**src/rtl/pdm_pkg.sv**
```systemverilog
// -----------------------------------------------------------------------------
// pdm_pkg
// Shared constants, slot encodings and width helpers for the PDM microphone
// front end (pdm_mic_decim and its clock generator).
//   DEFAULT_HALF_DIV : divider reset value, PDM half-period in system clocks
//   DEFAULT_DECIM    : default decimation ratio (PDM periods per PCM sample)
//   slot_e           : L/R slot encoding, also the level driven on sel_LR
//   pcm_width()      : signed PCM width for a given decimation ratio
// -----------------------------------------------------------------------------
package pdm_pkg;

    localparam int DEFAULT_HALF_DIV = 16;
    localparam int DEFAULT_DECIM    = 64;

    typedef enum logic {
        SLOT_LEFT  = 1'b0,
        SLOT_RIGHT = 1'b1
    } slot_e;

    // A full window of ones counts DECIM, and ones - DECIM/2 spans
    // -DECIM/2..+DECIM/2, so one bit beyond clog2(DECIM) is enough for both.
    function automatic int pcm_width(input int decim);
        return $clog2(decim) + 32'sd1;
    endfunction

endpackage

```
**src/rtl/pdm_mic_decim_if.sv**
```systemverilog
// -----------------------------------------------------------------------------
// pdm_mic_decim_if
// PCM sample handshake between the decimator (master) and the downstream
// DSP/FIFO path (slave).
//   pcm_left/pcm_right : signed PCM sample pair, stable while pcm_valid is high
//   pcm_valid          : sample pair available
//   pcm_ready          : downstream accepts; transfer = pcm_valid && pcm_ready
//   overrun            : sticky flag, a finished window was dropped
//   overrun_clr        : clears overrun (a simultaneous set wins)
// -----------------------------------------------------------------------------
interface pdm_mic_decim_if
    import pdm_pkg::*;
#(
    parameter int PCM_W = pcm_width(DEFAULT_DECIM)
);

    logic signed [PCM_W-1:0] pcm_left;
    logic signed [PCM_W-1:0] pcm_right;
    logic                    pcm_valid;
    logic                    pcm_ready;
    logic                    overrun;
    logic                    overrun_clr;

    modport master (
        output pcm_left,
        output pcm_right,
        output pcm_valid,
        output overrun,
        input  pcm_ready,
        input  overrun_clr
    );

    modport slave (
        input  pcm_left,
        input  pcm_right,
        input  pcm_valid,
        input  overrun,
        output pcm_ready,
        output overrun_clr
    );

endinterface

```
**src/rtl/pdm_clkgen.sv**
```systemverilog
// -----------------------------------------------------------------------------
// pdm_clkgen
// Runtime-programmable divider generating the microphone PDM clock, plus the
// per-slot sampling strobes.
//   clock, reset   : system clock, asynchronous active-low reset
//   enable         : run; low clears the divider and forces clock_pdm to 0
//   half_div       : half-period in system clocks, values below 2 act as 2
//   clock_pdm      : registered mic clock
//   strobe_left    : terminal-count cycle with clock_pdm high (about to fall)
//   strobe_right   : terminal-count cycle with clock_pdm low (about to rise)
// -----------------------------------------------------------------------------
module pdm_clkgen
    import pdm_pkg::*;
#(
    parameter int CLK_DIV_W = 8
) (
    input  logic                 clock,
    input  logic                 reset,
    input  logic                 enable,
    input  logic [CLK_DIV_W-1:0] half_div,
    output logic                 clock_pdm,
    output logic                 strobe_left,
    output logic                 strobe_right
);

    localparam logic [CLK_DIV_W-1:0] MIN_DIV  = CLK_DIV_W'(32'd2);
    localparam logic [CLK_DIV_W-1:0] DIV_ONE  = CLK_DIV_W'(32'd1);
    localparam logic [CLK_DIV_W-1:0] DIV_ZERO = {CLK_DIV_W{1'b0}};
    localparam logic [CLK_DIV_W-1:0] DEF_DIV  = CLK_DIV_W'(DEFAULT_HALF_DIV);

    logic [CLK_DIV_W-1:0] half_div_eff_s;
    logic [CLK_DIV_W-1:0] period_r;
    logic [CLK_DIV_W-1:0] cnt_r;
    logic                 clock_pdm_r;
    logic                 terminal_s;

    // Clamp the programmed half-period so the divider never stalls or wraps.
    always_comb begin
        if (half_div < MIN_DIV) begin
            half_div_eff_s = MIN_DIV;
        end else begin
            half_div_eff_s = half_div;
        end
    end

    // Terminal count and the slot strobes derived from the current clock level.
    always_comb begin
        terminal_s   = 1'b0;
        strobe_left  = 1'b0;
        strobe_right = 1'b0;
        if (enable && (cnt_r == (period_r - DIV_ONE))) begin
            terminal_s = 1'b1;
        end else begin
            terminal_s = 1'b0;
        end
        strobe_left  = terminal_s && clock_pdm_r;
        strobe_right = terminal_s && !clock_pdm_r;
    end

    // Divider counter and PDM clock register. The half-period length is
    // latched only at terminal count (and while idle, so a fresh start uses
    // the programmed value), so a half_div write never truncates the
    // half-period already in progress.
    always_ff @(posedge clock or negedge reset) begin
        if (!reset) begin
            cnt_r       <= DIV_ZERO;
            period_r    <= DEF_DIV;
            clock_pdm_r <= 1'b0;
        end else if (!enable) begin
            cnt_r       <= DIV_ZERO;
            period_r    <= half_div_eff_s;
            clock_pdm_r <= 1'b0;
        end else if (terminal_s) begin
            cnt_r       <= DIV_ZERO;
            period_r    <= half_div_eff_s;
            clock_pdm_r <= !clock_pdm_r;
        end else begin
            cnt_r       <= cnt_r + DIV_ONE;
            period_r    <= period_r;
            clock_pdm_r <= clock_pdm_r;
        end
    end

    assign clock_pdm = clock_pdm_r;

endmodule

```
**src/rtl/pdm_mic_decim.sv**
```systemverilog
// -----------------------------------------------------------------------------
// pdm_mic_decim
// PDM microphone front end: drives the mic clock, samples one (mono) or two
// (stereo, shared data line) PDM channels, decimates each with a boxcar
// ones-counter into signed PCM and offers the pair over a valid/ready
// handshake with sticky overrun detection.
//   clock, reset : system clock, asynchronous active-low reset
//   enable       : run capture; low stops clock_pdm and discards the window
//   stereo       : two mics on mic_in_pdm; latched when enable first goes high
//   half_div     : PDM half-period in system clocks (below 2 acts as 2)
//   mic_in_pdm   : PDM data from the mic(s)
//   clock_pdm    : mic clock
//   sel_LR       : mic L/R select (MONO_CH in mono, 0 in stereo)
//   pcm_if       : PCM sample handshake (master side)
// -----------------------------------------------------------------------------
module pdm_mic_decim
    import pdm_pkg::*;
#(
    parameter int CLK_DIV_W = 8,
    parameter int DECIM     = DEFAULT_DECIM,
    parameter int MONO_CH   = 0
) (
    input  logic                 clock,
    input  logic                 reset,
    input  logic                 enable,
    input  logic                 stereo,
    input  logic [CLK_DIV_W-1:0] half_div,
    input  logic                 mic_in_pdm,
    output logic                 clock_pdm,
    output logic                 sel_LR,
    pdm_mic_decim_if.master      pcm_if
);

    localparam int PCM_W = pcm_width(DECIM);
    localparam int WIN_W = $clog2(DECIM);

    localparam logic [WIN_W-1:0] WIN_LAST  = WIN_W'(DECIM - 32'sd1);
    localparam logic [WIN_W-1:0] WIN_ONE   = WIN_W'(32'd1);
    localparam logic [WIN_W-1:0] WIN_ZERO  = {WIN_W{1'b0}};
    localparam logic [PCM_W-1:0] HALF_WIN  = PCM_W'(DECIM / 32'sd2);
    localparam logic [PCM_W-1:0] PCM_ZERO  = {PCM_W{1'b0}};
    localparam slot_e            MONO_SLOT = (MONO_CH == 32'sd0) ? SLOT_LEFT : SLOT_RIGHT;

    logic             strobe_left_s;
    logic             strobe_right_s;
    logic             enable_d_r;
    logic             stereo_r;
    logic [WIN_W-1:0] win_r;
    logic [PCM_W-1:0] acc_left_r;
    logic [PCM_W-1:0] acc_right_r;
    logic             use_left_s;
    logic             use_right_s;
    logic [PCM_W-1:0] bit_ext_s;
    logic [PCM_W-1:0] ones_left_s;
    logic [PCM_W-1:0] ones_right_s;
    logic             win_end_s;
    logic [PCM_W-1:0] pcm_left_s;
    logic [PCM_W-1:0] pcm_right_s;
    logic [PCM_W-1:0] pcm_left_r;
    logic [PCM_W-1:0] pcm_right_r;
    logic             pcm_valid_r;
    logic             overrun_r;
    logic             sel_lr_r;

    pdm_clkgen #(
        .CLK_DIV_W (CLK_DIV_W)
    ) u_clkgen (
        .clock        (clock),
        .reset        (reset),
        .enable       (enable),
        .half_div     (half_div),
        .clock_pdm    (clock_pdm),
        .strobe_left  (strobe_left_s),
        .strobe_right (strobe_right_s)
    );

    // Channel selection, next ones counts and the finished-window PCM values.
    // The left (falling-edge) bit that closes a window is counted in the
    // sample; the right slot of that period was already taken half a period
    // earlier, so the right accumulator is complete as it stands.
    always_comb begin
        use_left_s   = stereo_r || (MONO_SLOT == SLOT_LEFT);
        use_right_s  = stereo_r || (MONO_SLOT == SLOT_RIGHT);
        bit_ext_s    = {{(PCM_W-1){1'b0}}, mic_in_pdm};
        ones_left_s  = acc_left_r + bit_ext_s;
        ones_right_s = acc_right_r + bit_ext_s;
        win_end_s    = strobe_left_s && (win_r == WIN_LAST);
        if (use_left_s) begin
            pcm_left_s = ones_left_s - HALF_WIN;
        end else begin
            pcm_left_s = PCM_ZERO;
        end
        if (use_right_s) begin
            pcm_right_s = acc_right_r - HALF_WIN;
        end else begin
            pcm_right_s = PCM_ZERO;
        end
    end

    // Mode latch: stereo is captured on the first cycle enable is seen high.
    always_ff @(posedge clock or negedge reset) begin
        if (!reset) begin
            enable_d_r <= 1'b0;
            stereo_r   <= 1'b0;
        end else begin
            enable_d_r <= enable;
            if (enable && !enable_d_r) begin
                stereo_r <= stereo;
            end else begin
                stereo_r <= stereo_r;
            end
        end
    end

    // Window counter and per-channel ones accumulators; a disable discards
    // any partial window.
    always_ff @(posedge clock or negedge reset) begin
        if (!reset) begin
            win_r       <= WIN_ZERO;
            acc_left_r  <= PCM_ZERO;
            acc_right_r <= PCM_ZERO;
        end else if (!enable) begin
            win_r       <= WIN_ZERO;
            acc_left_r  <= PCM_ZERO;
            acc_right_r <= PCM_ZERO;
        end else if (win_end_s) begin
            win_r       <= WIN_ZERO;
            acc_left_r  <= PCM_ZERO;
            acc_right_r <= PCM_ZERO;
        end else if (strobe_left_s) begin
            win_r       <= win_r + WIN_ONE;
            acc_left_r  <= use_left_s ? ones_left_s : acc_left_r;
            acc_right_r <= acc_right_r;
        end else if (strobe_right_s) begin
            win_r       <= win_r;
            acc_left_r  <= acc_left_r;
            acc_right_r <= use_right_s ? ones_right_s : acc_right_r;
        end else begin
            win_r       <= win_r;
            acc_left_r  <= acc_left_r;
            acc_right_r <= acc_right_r;
        end
    end

    // Output register, valid/ready handshake and sticky overrun flag. A new
    // pair is loaded only when the slot is free or being emptied this cycle;
    // otherwise the held pair stays untouched and the new one is dropped.
    always_ff @(posedge clock or negedge reset) begin
        if (!reset) begin
            pcm_left_r  <= PCM_ZERO;
            pcm_right_r <= PCM_ZERO;
            pcm_valid_r <= 1'b0;
            overrun_r   <= 1'b0;
            sel_lr_r    <= 1'b0;
        end else begin
            sel_lr_r <= stereo_r ? SLOT_LEFT : MONO_SLOT;
            if (win_end_s && (!pcm_valid_r || pcm_if.pcm_ready)) begin
                pcm_left_r  <= pcm_left_s;
                pcm_right_r <= pcm_right_s;
                pcm_valid_r <= 1'b1;
            end else if (pcm_valid_r && pcm_if.pcm_ready) begin
                pcm_left_r  <= pcm_left_r;
                pcm_right_r <= pcm_right_r;
                pcm_valid_r <= 1'b0;
            end else begin
                pcm_left_r  <= pcm_left_r;
                pcm_right_r <= pcm_right_r;
                pcm_valid_r <= pcm_valid_r;
            end
            if (win_end_s && pcm_valid_r && !pcm_if.pcm_ready) begin
                overrun_r <= 1'b1;
            end else if (pcm_if.overrun_clr) begin
                overrun_r <= 1'b0;
            end else begin
                overrun_r <= overrun_r;
            end
        end
    end

    assign sel_LR           = sel_lr_r;
    assign pcm_if.pcm_left  = pcm_left_r;
    assign pcm_if.pcm_right = pcm_right_r;
    assign pcm_if.pcm_valid = pcm_valid_r;
    assign pcm_if.overrun   = overrun_r;

endmodule

```
**src/flat_wrapper.sv**
```systemverilog
// flat-port wrapper written by rule: the top's interface ports become plain ports
module pdm_mic_decim_flat import pdm_pkg::*;
#(
    parameter int CLK_DIV_W = 8,
    parameter int DECIM     = DEFAULT_DECIM,
    parameter int MONO_CH   = 0
)
  (clock, reset, enable, stereo, half_div, mic_in_pdm, clock_pdm, sel_LR, pcm_if_pcm_left, pcm_if_pcm_right, pcm_if_pcm_valid, pcm_if_overrun, pcm_if_pcm_ready, pcm_if_overrun_clr);
  pdm_mic_decim_if #(.PCM_W((7))) pcm_if_i ();
  input  logic clock;
  input  logic reset;
  input  logic enable;
  input  logic stereo;
  input  logic [CLK_DIV_W-1:0] half_div;
  input  logic mic_in_pdm;
  output logic clock_pdm;
  output logic sel_LR;
  output wire logic [$bits(pcm_if_i.pcm_left)-1:0] pcm_if_pcm_left;
  output wire logic [$bits(pcm_if_i.pcm_right)-1:0] pcm_if_pcm_right;
  output wire logic [$bits(pcm_if_i.pcm_valid)-1:0] pcm_if_pcm_valid;
  output wire logic [$bits(pcm_if_i.overrun)-1:0] pcm_if_overrun;
  input wire logic [$bits(pcm_if_i.pcm_ready)-1:0] pcm_if_pcm_ready;
  input wire logic [$bits(pcm_if_i.overrun_clr)-1:0] pcm_if_overrun_clr;
  assign pcm_if_pcm_left = pcm_if_i.pcm_left;
  assign pcm_if_pcm_right = pcm_if_i.pcm_right;
  assign pcm_if_pcm_valid = pcm_if_i.pcm_valid;
  assign pcm_if_overrun = pcm_if_i.overrun;
  assign pcm_if_i.pcm_ready = pcm_if_pcm_ready;
  assign pcm_if_i.overrun_clr = pcm_if_overrun_clr;
  pdm_mic_decim #(.CLK_DIV_W(CLK_DIV_W), .DECIM(DECIM), .MONO_CH(MONO_CH)) u_core (.clock(clock), .reset(reset), .enable(enable), .stereo(stereo), .half_div(half_div), .mic_in_pdm(mic_in_pdm), .clock_pdm(clock_pdm), .sel_LR(sel_LR), .pcm_if(pcm_if_i));
endmodule
```
**config.mk**
```make
export PLATFORM = ihp-sg13g2
export DESIGN_NAME = pdm_mic_decim_flat
export DESIGN_NICKNAME = d
export VERILOG_FILES = /design/src/rtl/pdm_pkg.sv /design/src/rtl/pdm_mic_decim_if.sv /design/src/rtl/pdm_clkgen.sv /design/src/rtl/pdm_mic_decim.sv /design/src/flat_wrapper.sv
export SDC_FILE = /design/constraint.sdc
export NUM_CORES = 1
export LEC_CHECK = 0
export BUFFER_PORTS_ARGS = -buffer_cell sg13g2_buf_2
export CAP_MARGIN = 20
export CORE_MARGIN = 24
export CORE_UTILIZATION = 27
export DETAILED_ROUTE_END_ITERATION = 8
export SETUP_SLACK_MARGIN = 0.1
export SLEW_MARGIN = 5
export SYNTH_ARGS = -nofsm -noshare
export SYNTH_HDL_FRONTEND = slang
export SYNTH_HIERARCHICAL = 1
export SYNTH_SLANG_ARGS = --single-unit
export TNS_END_PERCENT = 20
```
**constraint.sdc**
```tcl
create_clock -name clock -period 3.26 [get_ports clock]
set_input_delay 0.489 -clock clock [delete_from_list [all_inputs] [get_ports clock]]
set_output_delay 0.489 -clock clock [all_outputs]
set_load 0.03 [all_outputs]
```
==> results.sh, run 1 <==
export IMPL_outcome="finished clean"
export IMPL_yosysWarnings=5
export IMPL_place_congestion=0.505
export IMPL_finalSetupViolCount=0
export IMPL_cts_buffer_depth=2
export IMPL_cpMostUsedCell="buf_1"
export IMPL_drv_fanout=0
export IMPL_io_buffers=31
export IMPL_max_slew_margin_rel=0.903
export IMPL_yosys_area_top_type="dfrbpq_1"
export IMPL_fin_cells=315
export IMPL_drive_gt1_frac=0.140
export IMPL_synth_top_area_share=0.534
export IMPL_cts_num_sinks=55
export IMPL_rsz0062_at_grt="false"
export IMPL_pin_count=33
export IMPL_worst_pin_slew_ns=0.243
export IMPL_core_um2=18000
export IMPL_worst_r2r_cell_count=11
export IMPL_start_util=0.280
export IMPL_metal4WireLength_um=63
export IMPL_h_tree_depth=3
export IMPL_cts_clk_slew_worst_paths_ns=0.05
export IMPL_dieWidth_um=185
export IMPL_crit_path_start_kind="flop"
export IMPL_clock_fmax_mhz=439
export IMPL_grt_usage=0.0320
export IMPL_die_h_um=185
export IMPL_overflow=0
export IMPL_dp_cells=305
export IMPL_drc=0
export IMPL_post_synth_cell_area_avg_um2=18.9
export IMPL_netlist_instances=267
export IMPL_wl_mm=7.58
export IMPL_metal3WireLength_mm=3.65
export IMPL_critical_path_top_delay_family="simple AND/OR/NAND/NOR gates"
export IMPL_cts_setup_buffers=0
export IMPL_finClkSkew_ns=0.00401
export IMPL_cp_slowest_stage_delay_ns=0.26
export IMPL_required_ns=3.37
export IMPL_vias=1858
export IMPL_die_area_um2=34100
export IMPL_cts_resized=0
export IMPL_cts_hold_buffers=0
export IMPL_wl_metal2_mm=3.86
export IMPL_cts_tree="done"
export IMPL_nets=331
export IMPL_synthFlopType="dfrbpq_1"
export IMPL_post_drt_via_cell_ratio=5.90
export IMPL_diodes=0
export IMPL_fin_crit_sh=0.699
export IMPL_ys_seq_area_frac=0.534
export IMPL_drv_slew=0
export IMPL_cp_cell_sequence="nor4_2, nand3b_1, mux2_1, nor4_2, and2_1, and4_1, nand3_1, buf_1, buf_1, buf_1, o21ai_1"
export IMPL_cp_depth=11
export IMPL_layout_area_overhead_vs_synth_pct=6.72
export IMPL_slowest_stage="and4_1"
export IMPL_hp_class="reg -> reg"
export IMPL_synth_area_um2=5050
export IMPL_leakage_nw=811
export IMPL_cp_arrival_ns=2.39
export IMPL_grt_pass1_vias=2050
export IMPL_wire_per_inst_um=24.1
export IMPL_min_period_ns=2.28
export IMPL_rows=35
export IMPL_whs_ns=0.288
export IMPL_drt_iter0_markers=87
export IMPL_grt_pass1_wl_mm=12.3
export IMPL_ir_worst_vdd_mv=1.33
export IMPL_crit_type="reg -> reg"
export IMPL_antenna_left=0
export IMPL_hold_violations=0
export IMPL_synth_cell_types=30
export IMPL_clkLatencyLatePin_ns=0.24
export IMPL_tap_cells=0
export IMPL_yosys_top_cells_count="dfrbpq_1 (55), nand2_1 (32), nor2_1 (31), xor2_1 (23), mux2_1 (16)"
export IMPL_antenna_found_initial=0
export IMPL_powerDensity_nw_per_um2=231
export IMPL_drt_pass1_iterations=4
export IMPL_synthTopCellsByArea="dfrbpq_1 (53%), xor2_1 (6.6%), mux2_1 (5.8%), nand2_1 (4.6%), nor2_1 (4.5%)"
export IMPL_cts_root_buf="buf_4"
export IMPL_rrSetupSlack_ns=0.98
export IMPL_synth_seq_cells=55
export IMPL_cts_made_buffers=9
export IMPL_hold_depth=2
export IMPL_worstSetupEndpointType="flop"
export IMPL_place_hpwl_mm=5.91
export IMPL_critPathBufInv=3
export IMPL_finalSetupTns_ns=0
export IMPL_synth_fp_nets=282
export IMPL_cap_violations=0
export IMPL_yosysMostFrequentCell="dfrbpq_1"
export IMPL_crit_path_max_fanout=8
export IMPL_post_route_util=0.299
export IMPL_grt_max_degree=9
[placed cells by master, fill, tap and decap left out, types with 9 or more instances in the layout]
cell      Yosys  routed
buf_1         1      18
buf_2         2      31
buf_4         3       9
dfrbpq_1     55      55
mux2_1       16      16
nand2_1      32      32
nand2b_1      9       9
nand3_1       9       9
nor2_1       31      31
nor2b_1       9       9
o21ai_1      15      15
xnor2_1      12      12
xor2_1       23      23
[registers in the layout (all words and copies together), names as in the netlist, 6 cells and up]
| name | flops |
|---|---|
| u_core/acc_left_r | 7 |
| u_core/acc_right_r | 7 |
| u_core/pcm_if.pcm_left | 7 |
| u_core/pcm_if.pcm_right | 7 |
| u_core/u_clkgen/cnt_r | 8 |
| u_core/u_clkgen/period_r | 8 |
| u_core/win_r | 6 |
[path summary, 6_finish.rpt]
check,from,end
max,u_core/u_clkgen/period_r[1],u_core/pcm_if.pcm_right[0]
min,u_core/pcm_if.pcm_right[1],u_core/pcm_if.pcm_right[1]
max reg2reg,u_core/u_clkgen/period_r[1],u_core/pcm_if.pcm_right[0]
min reg2reg,u_core/pcm_if.pcm_right[1],u_core/pcm_if.pcm_right[1]
max in group asynchronous,reset,u_core/pcm_if.pcm_left[2]
min in group asynchronous,reset,u_core/u_clkgen/cnt_r[3]
[cell type report]
cell class	instances	area (um2)
inverters	5	27.2
flip-flops and latches	55	2690
fillers	1189	12600
clock buffers	9	131
clock inverters	1	5.44
multi-input cells	195	2110
tie cells	1	7.26
repair buffers	49	412
[power by group]
group | total (mW) | internal [mW] | switching, mW
combinational | 0.0670 | 0.0329 | 0.0340
clock | 0.243 | 0.103 | 0.139
sequential | 0.936 | 0.925 | 0.0112
total | 1.25 | 1.06 | 0.184
[worst min-delay path, stage by stage, from the launching register on]
cell	delay (ns)
dfrbpq_1	0.19
nand2_1	0.04
o21ai_1	0.04
[logic make-up (layout without fill, tap and decap cells)]
| kind of cell | after synthesis | after routing | synth area share |
|---|---|---|---|
| AOI/OAI and AO/OA | 26 | 26 | 0.0514 |
| buffers and inverters | 16 | 64 | 0.0467 |
| muxes | 17 | 17 | 0.0615 |
| DFF | 55 | 55 | 0.534 |
| and+or+nand+nor | 117 | 117 | 0.205 |
| other | 1 | 1 | 0.00144 |
| xor gates and xnor gates | 35 | 35 | 0.101 |
[through the flow]
stage	worst slack, ns	area (um2)	power [mW]
2_1_floorplan	1.47	5050	0.994
3_3_place_gp	1.08	5250	1.02
3_5_place_dp	0.995	5250	1.02
4_1_cts	0.978	5390	1.26
5_1_grt	0.761	5390	1.29
6_report	0.981	5390	1.25
[metal layers]
layer,vias to the layer above,GRT usage,part of all wire
Metal5,-,0,0.00053
Metal2,806,0.0743,0.51
Metal3,16,0.0554,0.48
Metal4,2,0,0.0083
Metal1,1034,-,-
(Power assumes the default switching activity.)
==> inputs of run 2 (changes only) <==
Clock period 3.26 ns to 2.3 ns, I/O delays scaled along.
==> results.sh, run 2 (same netlist as run 1, synthesis figures left out) <==
export IMPL_ir_worst_vdd_mv=7.61
export IMPL_worst_pin_slew_ns=0.247
export IMPL_cts_root_buf="buf_4"
export IMPL_holdPathEnd="u_core/enable_d_r"
export IMPL_wire_per_inst_um=23.9
export IMPL_die_h_um=185
export IMPL_crit_type="reg -> reg"
export IMPL_powerDensity_nw_per_um2=327
export IMPL_leakage_nw=810
export IMPL_place_congestion=0.506
export IMPL_grt_usage=0.0313
export IMPL_vias=1907
export IMPL_reg_top3="u_core/u_clkgen/cnt_r x8, u_core/u_clkgen/period_r x8"
export IMPL_crit_path_start_kind="flop"
export IMPL_required_ns=2.40
export IMPL_place_hpwl_mm=5.82
export IMPL_max_slew_margin_rel=0.901
export IMPL_rrSetupSlack_ns=0.28
export IMPL_final_fill_count=1204
export IMPL_start_util=0.280
export IMPL_worstHoldStart="enable"
export IMPL_cp_cell_sequence="nor4_2, xor2_1, a221oi_1, nor4_2, and2_1, and4_1, nand3_1, buf_1, buf_1, o21ai_1"
export IMPL_finalSetupViolCount=0
export IMPL_multi_input_area_um2=2110
export IMPL_clkLatencyLatePin_ns=0.23
export IMPL_layout_area_overhead_vs_synth_pct=6.72
export IMPL_diodes=0
export IMPL_cts_hold_buffers=0
export IMPL_cts_num_sinks=55
export IMPL_wl_mm=7.53
export IMPL_finClkSkew_ns=0.00857
export IMPL_cts_buffer_depth=2
export IMPL_cts_clk_slew_worst_paths_ns=0.05
export IMPL_design_area_um2=5390
export IMPL_hp_class="in -> reg"
export IMPL_slowest_stage="and4_1"
export IMPL_pin_count=33
export IMPL_cap_violations=0
export IMPL_cts_made_buffers=9
export IMPL_grt_pass1_wl_mm=12.2
export IMPL_die_area_um2=34100
export IMPL_antenna_found_initial=0
export IMPL_cts_resized=0
export IMPL_clock_fmax_mhz=496
export IMPL_tap_cells=0
export IMPL_io_buffers=31
export IMPL_worst_r2r_cell_count=10
export IMPL_hold_depth=1
export IMPL_final_common_cell="dfrbpq_1"
export IMPL_outcome="finished clean"
export IMPL_drv_slew=0
export IMPL_cp_slowest_stage_delay_ns=0.26
export IMPL_h_tree_depth=3
export IMPL_crit_path_max_fanout=8
export IMPL_layout_common_cells="dfrbpq_1 (55), nand2_1 (32), buf_2 (31), nor2_1 (31), xor2_1 (23)"
export IMPL_drt_iter0_markers=60
export IMPL_power_mw=1.76
export IMPL_drv_fanout=0
export IMPL_whs_ns=0.254
export IMPL_r2r_start="u_core/u_clkgen/period_r[1]"
export IMPL_hold_violations=0
export IMPL_antenna_left=0
export IMPL_grt_max_degree=9
export IMPL_dpl_cell_area_um2=5250
export IMPL_overflow=0
export IMPL_finalSetupTns_ns=0
export IMPL_cts_setup_buffers=0
export IMPL_drt_pass1_iterations=4
export IMPL_cp_arrival_ns=2.11
export IMPL_drc=0
export IMPL_nets=331
export IMPL_rows=35
export IMPL_seq_area_um2=2690
export IMPL_core_um2=18000
export IMPL_grt_pass1_vias=2011
export IMPL_drive_gt1_frac=0.140
export IMPL_cts_tree="done"
export IMPL_r2r_end="u_core/pcm_if.pcm_right[6]"
export IMPL_dieWidth_um=185
export IMPL_worstSetupEndpointType="flop"
export IMPL_post_drt_via_cell_ratio=6.05
export IMPL_rsz0062_at_grt="false"
export IMPL_min_period_ns=2.02
export IMPL_fin_crit_sh=0.877
## run 2: cell counts in the layout (fill, tap and decap cells not counted)
No cell type changed its count.
## run 2: metal layers
metal | global-route usage | wire, um | vias to the layer above
Metal1 | - | - | 1035
Metal2 | 0.0702 | 3850 | 857
Metal3 | 0.0561 | 3640 | 13
Metal4 | 0 | 27 | 2
Metal5 | 0 | 21 | -
## run 2: power by group
part | switching [mW] | internal, mW | total [mW]
sequential | 0.0158 | 1.31 | 1.33
clock | 0.195 | 0.146 | 0.342
combinational | 0.0479 | 0.0466 | 0.0946
total | 0.259 | 1.50 | 1.76
## run 2: metrics by stage
step / instances / setup WS (ns) / util
floorplan: 267 / 0.506 / -
global placement: 305 / 0.377 / 0.291
detailed placement: 305 / 0.315 / 0.291
CTS: 315 / 0.286 / 0.299
global route: 315 / 0.100 / 0.299
finish: 315 / 0.282 / 0.299
## run 2: final cells by class
class | instances | share of cell area
Clock inverter | 1 | 0.00101
Sequential cell | 55 | 0.500
Multi-Input combinational cell | 195 | 0.392
Timing Repair Buffer | 49 | 0.0765
Clock buffer | 9 | 0.0243
Inverter | 5 | 0.00505
Tie cell | 1 | 0.00135
## run 2: critical path: cells and delay by family, from the launching register on
kind,cells,cell delay [ns]
AND/OR/NAND/NOR,5,0.95
flip-flops,1,0.22
AO/OA/AOI/OAI,2,0.23
XOR/XNOR,1,0.16
buffers and inverters,2,0.33
## run 2: how the worst max path moves through the flow
stage / from / to / slack [ns] / cells past startpoint
global placement: u_core/u_clkgen/period_r[1] / u_core/pcm_if.pcm_right[3] / 0.38 / 10
detailed placement: u_core/u_clkgen/period_r[0] / u_core/pcm_if.pcm_right[6] / 0.32 / 10
finish: u_core/u_clkgen/period_r[1] / u_core/pcm_if.pcm_right[6] / 0.28 / 10
floorplan: u_core/u_clkgen/period_r[1] / u_core/pcm_if.pcm_left[3] / 0.51 / 11
global route: u_core/u_clkgen/period_r[1] / u_core/pcm_if.pcm_right[6] / 0.10 / 10
CTS: u_core/u_clkgen/period_r[0] / u_core/pcm_if.pcm_right[6] / 0.29 / 10
==> inputs of run 3 (changes only) <==
Settings changed: CORE_UTILIZATION 27 to 50, PLACE_DENSITY set to 0.72.
==> results.sh, run 3 (same netlist as run 1, synthesis figures left out) <==
export IMPL_cts_tree="done"
export IMPL_r2r_end="u_core/pcm_if.pcm_right[0]"
export IMPL_worst_pin_slew_ns=0.248
export IMPL_dp_cells=304
export IMPL_cts_resized=0
export IMPL_wire_per_inst_um=23.4
export IMPL_post_drt_via_cell_ratio=6.03
export IMPL_drt_pass1_iterations=4
export IMPL_grt_usage=0.0470
export IMPL_place_congestion=0.519
export IMPL_rsz0062_at_grt="false"
export IMPL_grt_max_degree=9
export IMPL_start_util=0.532
export IMPL_diodes=0
export IMPL_powerDensity_nw_per_um2=326
export IMPL_crit_path_max_fanout=8
export IMPL_whs_ns=0.260
export IMPL_dieWidth_um=148
export IMPL_drv_slew=0
export IMPL_grt_pass1_vias=1868
export IMPL_die_area_um2=22000
export IMPL_fin_ws_ns=0.377
export IMPL_fin_cells=316
export IMPL_max_slew_margin_rel=0.901
export IMPL_layout_area_overhead_vs_synth_pct=7.01
export IMPL_vias=1905
export IMPL_min_period_ns=1.92
export IMPL_h_tree_depth=3
export IMPL_drive_gt1_frac=0.142
export IMPL_p_seq_frac=0.754
export IMPL_die_h_um=148
export IMPL_drv_fanout=0
export IMPL_cts_root_buf="buf_4"
export IMPL_worstSetupEndpointType="flop"
export IMPL_rrSetupSlack_ns=0.38
export IMPL_wl_metal2_mm=3.98
export IMPL_antenna_left=0
export IMPL_pwr_share_clk=0.192
export IMPL_overflow=0
export IMPL_top_layer="Metal5"
export IMPL_p_sw_frac=0.146
export IMPL_cts_hold_buffers=0
export IMPL_tap_cells=0
export IMPL_required_ns=2.41
export IMPL_grt_pass1_wl_mm=11.7
export IMPL_switching_power_mw=0.257
export IMPL_pre_cts_ws_ns=0.237
export IMPL_cp_arrival_ns=2.03
export IMPL_worstHoldStart="enable"
export IMPL_fin_crit_sh=0.836
export IMPL_antenna_found_initial=0
export IMPL_cts_clk_slew_worst_paths_ns=0.05
export IMPL_final_common_cell="dfrbpq_1"
export IMPL_clock_fmax_mhz=520
export IMPL_core_um2=9480
export IMPL_finClkSkew_ns=0.00631
export IMPL_finalSetupTns_ns=0
export IMPL_crit_type="reg -> reg"
export IMPL_power_frac_comb=0.054
export IMPL_nets=332
export IMPL_r2r_start="u_core/u_clkgen/period_r[1]"
export IMPL_cts_num_sinks=55
export IMPL_pin_count=33
export IMPL_metal4WireLength_um=134
export IMPL_holdPathEnd="u_core/enable_d_r"
export IMPL_crit_path_start_kind="flop"
export IMPL_ir_worst_vdd_mv=1.77
export IMPL_rows=25
export IMPL_wl_mm=7.38
export IMPL_drc=0
export IMPL_hp_class="in -> reg"
export IMPL_drt_iter0_markers=146
export IMPL_place_hpwl_mm=5.75
export IMPL_clkLatencyLatePin_ns=0.23
export IMPL_hold_depth=1
export IMPL_leakage_nw=278
export IMPL_intPower_mw=1.50
export IMPL_layout_common_cells="dfrbpq_1 (55), nand2_1 (32), buf_2 (31), nor2_1 (31), xor2_1 (23)"
export IMPL_outcome="finished clean"
export IMPL_hold_violations=0
export IMPL_metal3WireLength_mm=3.25
export IMPL_worst_r2r_cell_count=11
export IMPL_finalSetupViolCount=0
export IMPL_reg_top3="u_core/u_clkgen/cnt_r x8, u_core/u_clkgen/period_r x8"
export IMPL_cts_buffer_depth=2
export IMPL_io_buffers=31
export IMPL_cap_violations=0
export IMPL_cts_made_buffers=9
-- run 3: power by group through the flow --
stage	sequential (mW)	combinational (mW)	clock, mW
finish	1.33	0.0945	0.339
global route	1.33	0.105	0.384
CTS	1.33	0.0958	0.350
detailed placement	1.35	0.0951	0
global placement	1.34	0.0941	0
floorplan	1.34	0.0676	0
-- run 3: metal layers --
metal   global-route usage  vias to the layer above
Metal1                   -                     1039
Metal2               0.118                      840
Metal3              0.0751                       24
Metal4                   0                        2
Metal5                   0                        -
-- run 3: how the worst max path moves through the flow --
stage                                             to  slack, ns                        start  cells past startpoint
final                     u_core/pcm_if.pcm_right[0]       0.38  u_core/u_clkgen/period_r[1]                     11
after global routing       u_core/pcm_if.pcm_left[1]       0.22  u_core/u_clkgen/period_r[1]                     11
after CTS                 u_core/pcm_if.pcm_right[0]       0.22  u_core/u_clkgen/period_r[1]                     10
after detailed placement  u_core/pcm_if.pcm_right[0]       0.24  u_core/u_clkgen/period_r[1]                     10
after global placement    u_core/pcm_if.pcm_right[1]       0.32  u_core/u_clkgen/period_r[1]                      9
after floorplan            u_core/pcm_if.pcm_left[3]       0.51  u_core/u_clkgen/period_r[1]                     11
-- run 3: area by class of cell --
type                            count  area [um2]
Timing Repair Buffer               50         426
Clock buffer                        9         131
Tie cell                            1        7.26
Clock inverter                      1        5.44
Inverter                            5        27.2
Multi-Input combinational cell    195        2110
Fill cell                         518        4080
Sequential cell                    55        2690
-- run 3: worst max-delay path, cell delays in order, from the launching register on --
cell	delay [ns]
dfrbpq_1	0.22
nor4_2	0.24
nand3b_1	0.14
mux2_1	0.16
nor4_2	0.17
and2_1	0.14
and4_1	0.27
nand3_1	0.13
buf_4	0.11
buf_1	0.12
nand2_1	0.06
o21ai_1	0.05
-- run 3: through the flow --
step / util / power (mW) / cell area (um2)
floorplan: - / 1.41 / 5050
global placement: 0.553 / 1.44 / 5240
detailed placement: 0.553 / 1.44 / 5240
CTS: 0.567 / 1.77 / 5380
global route: 0.570 / 1.82 / 5400
finish: 0.570 / 1.76 / 5400
-- run 3: timing repair --
item                                   CTS  global route
endpoints found under the hold margin    0             0
setup buffers                            0             2
setup endpoints to repair                0             9
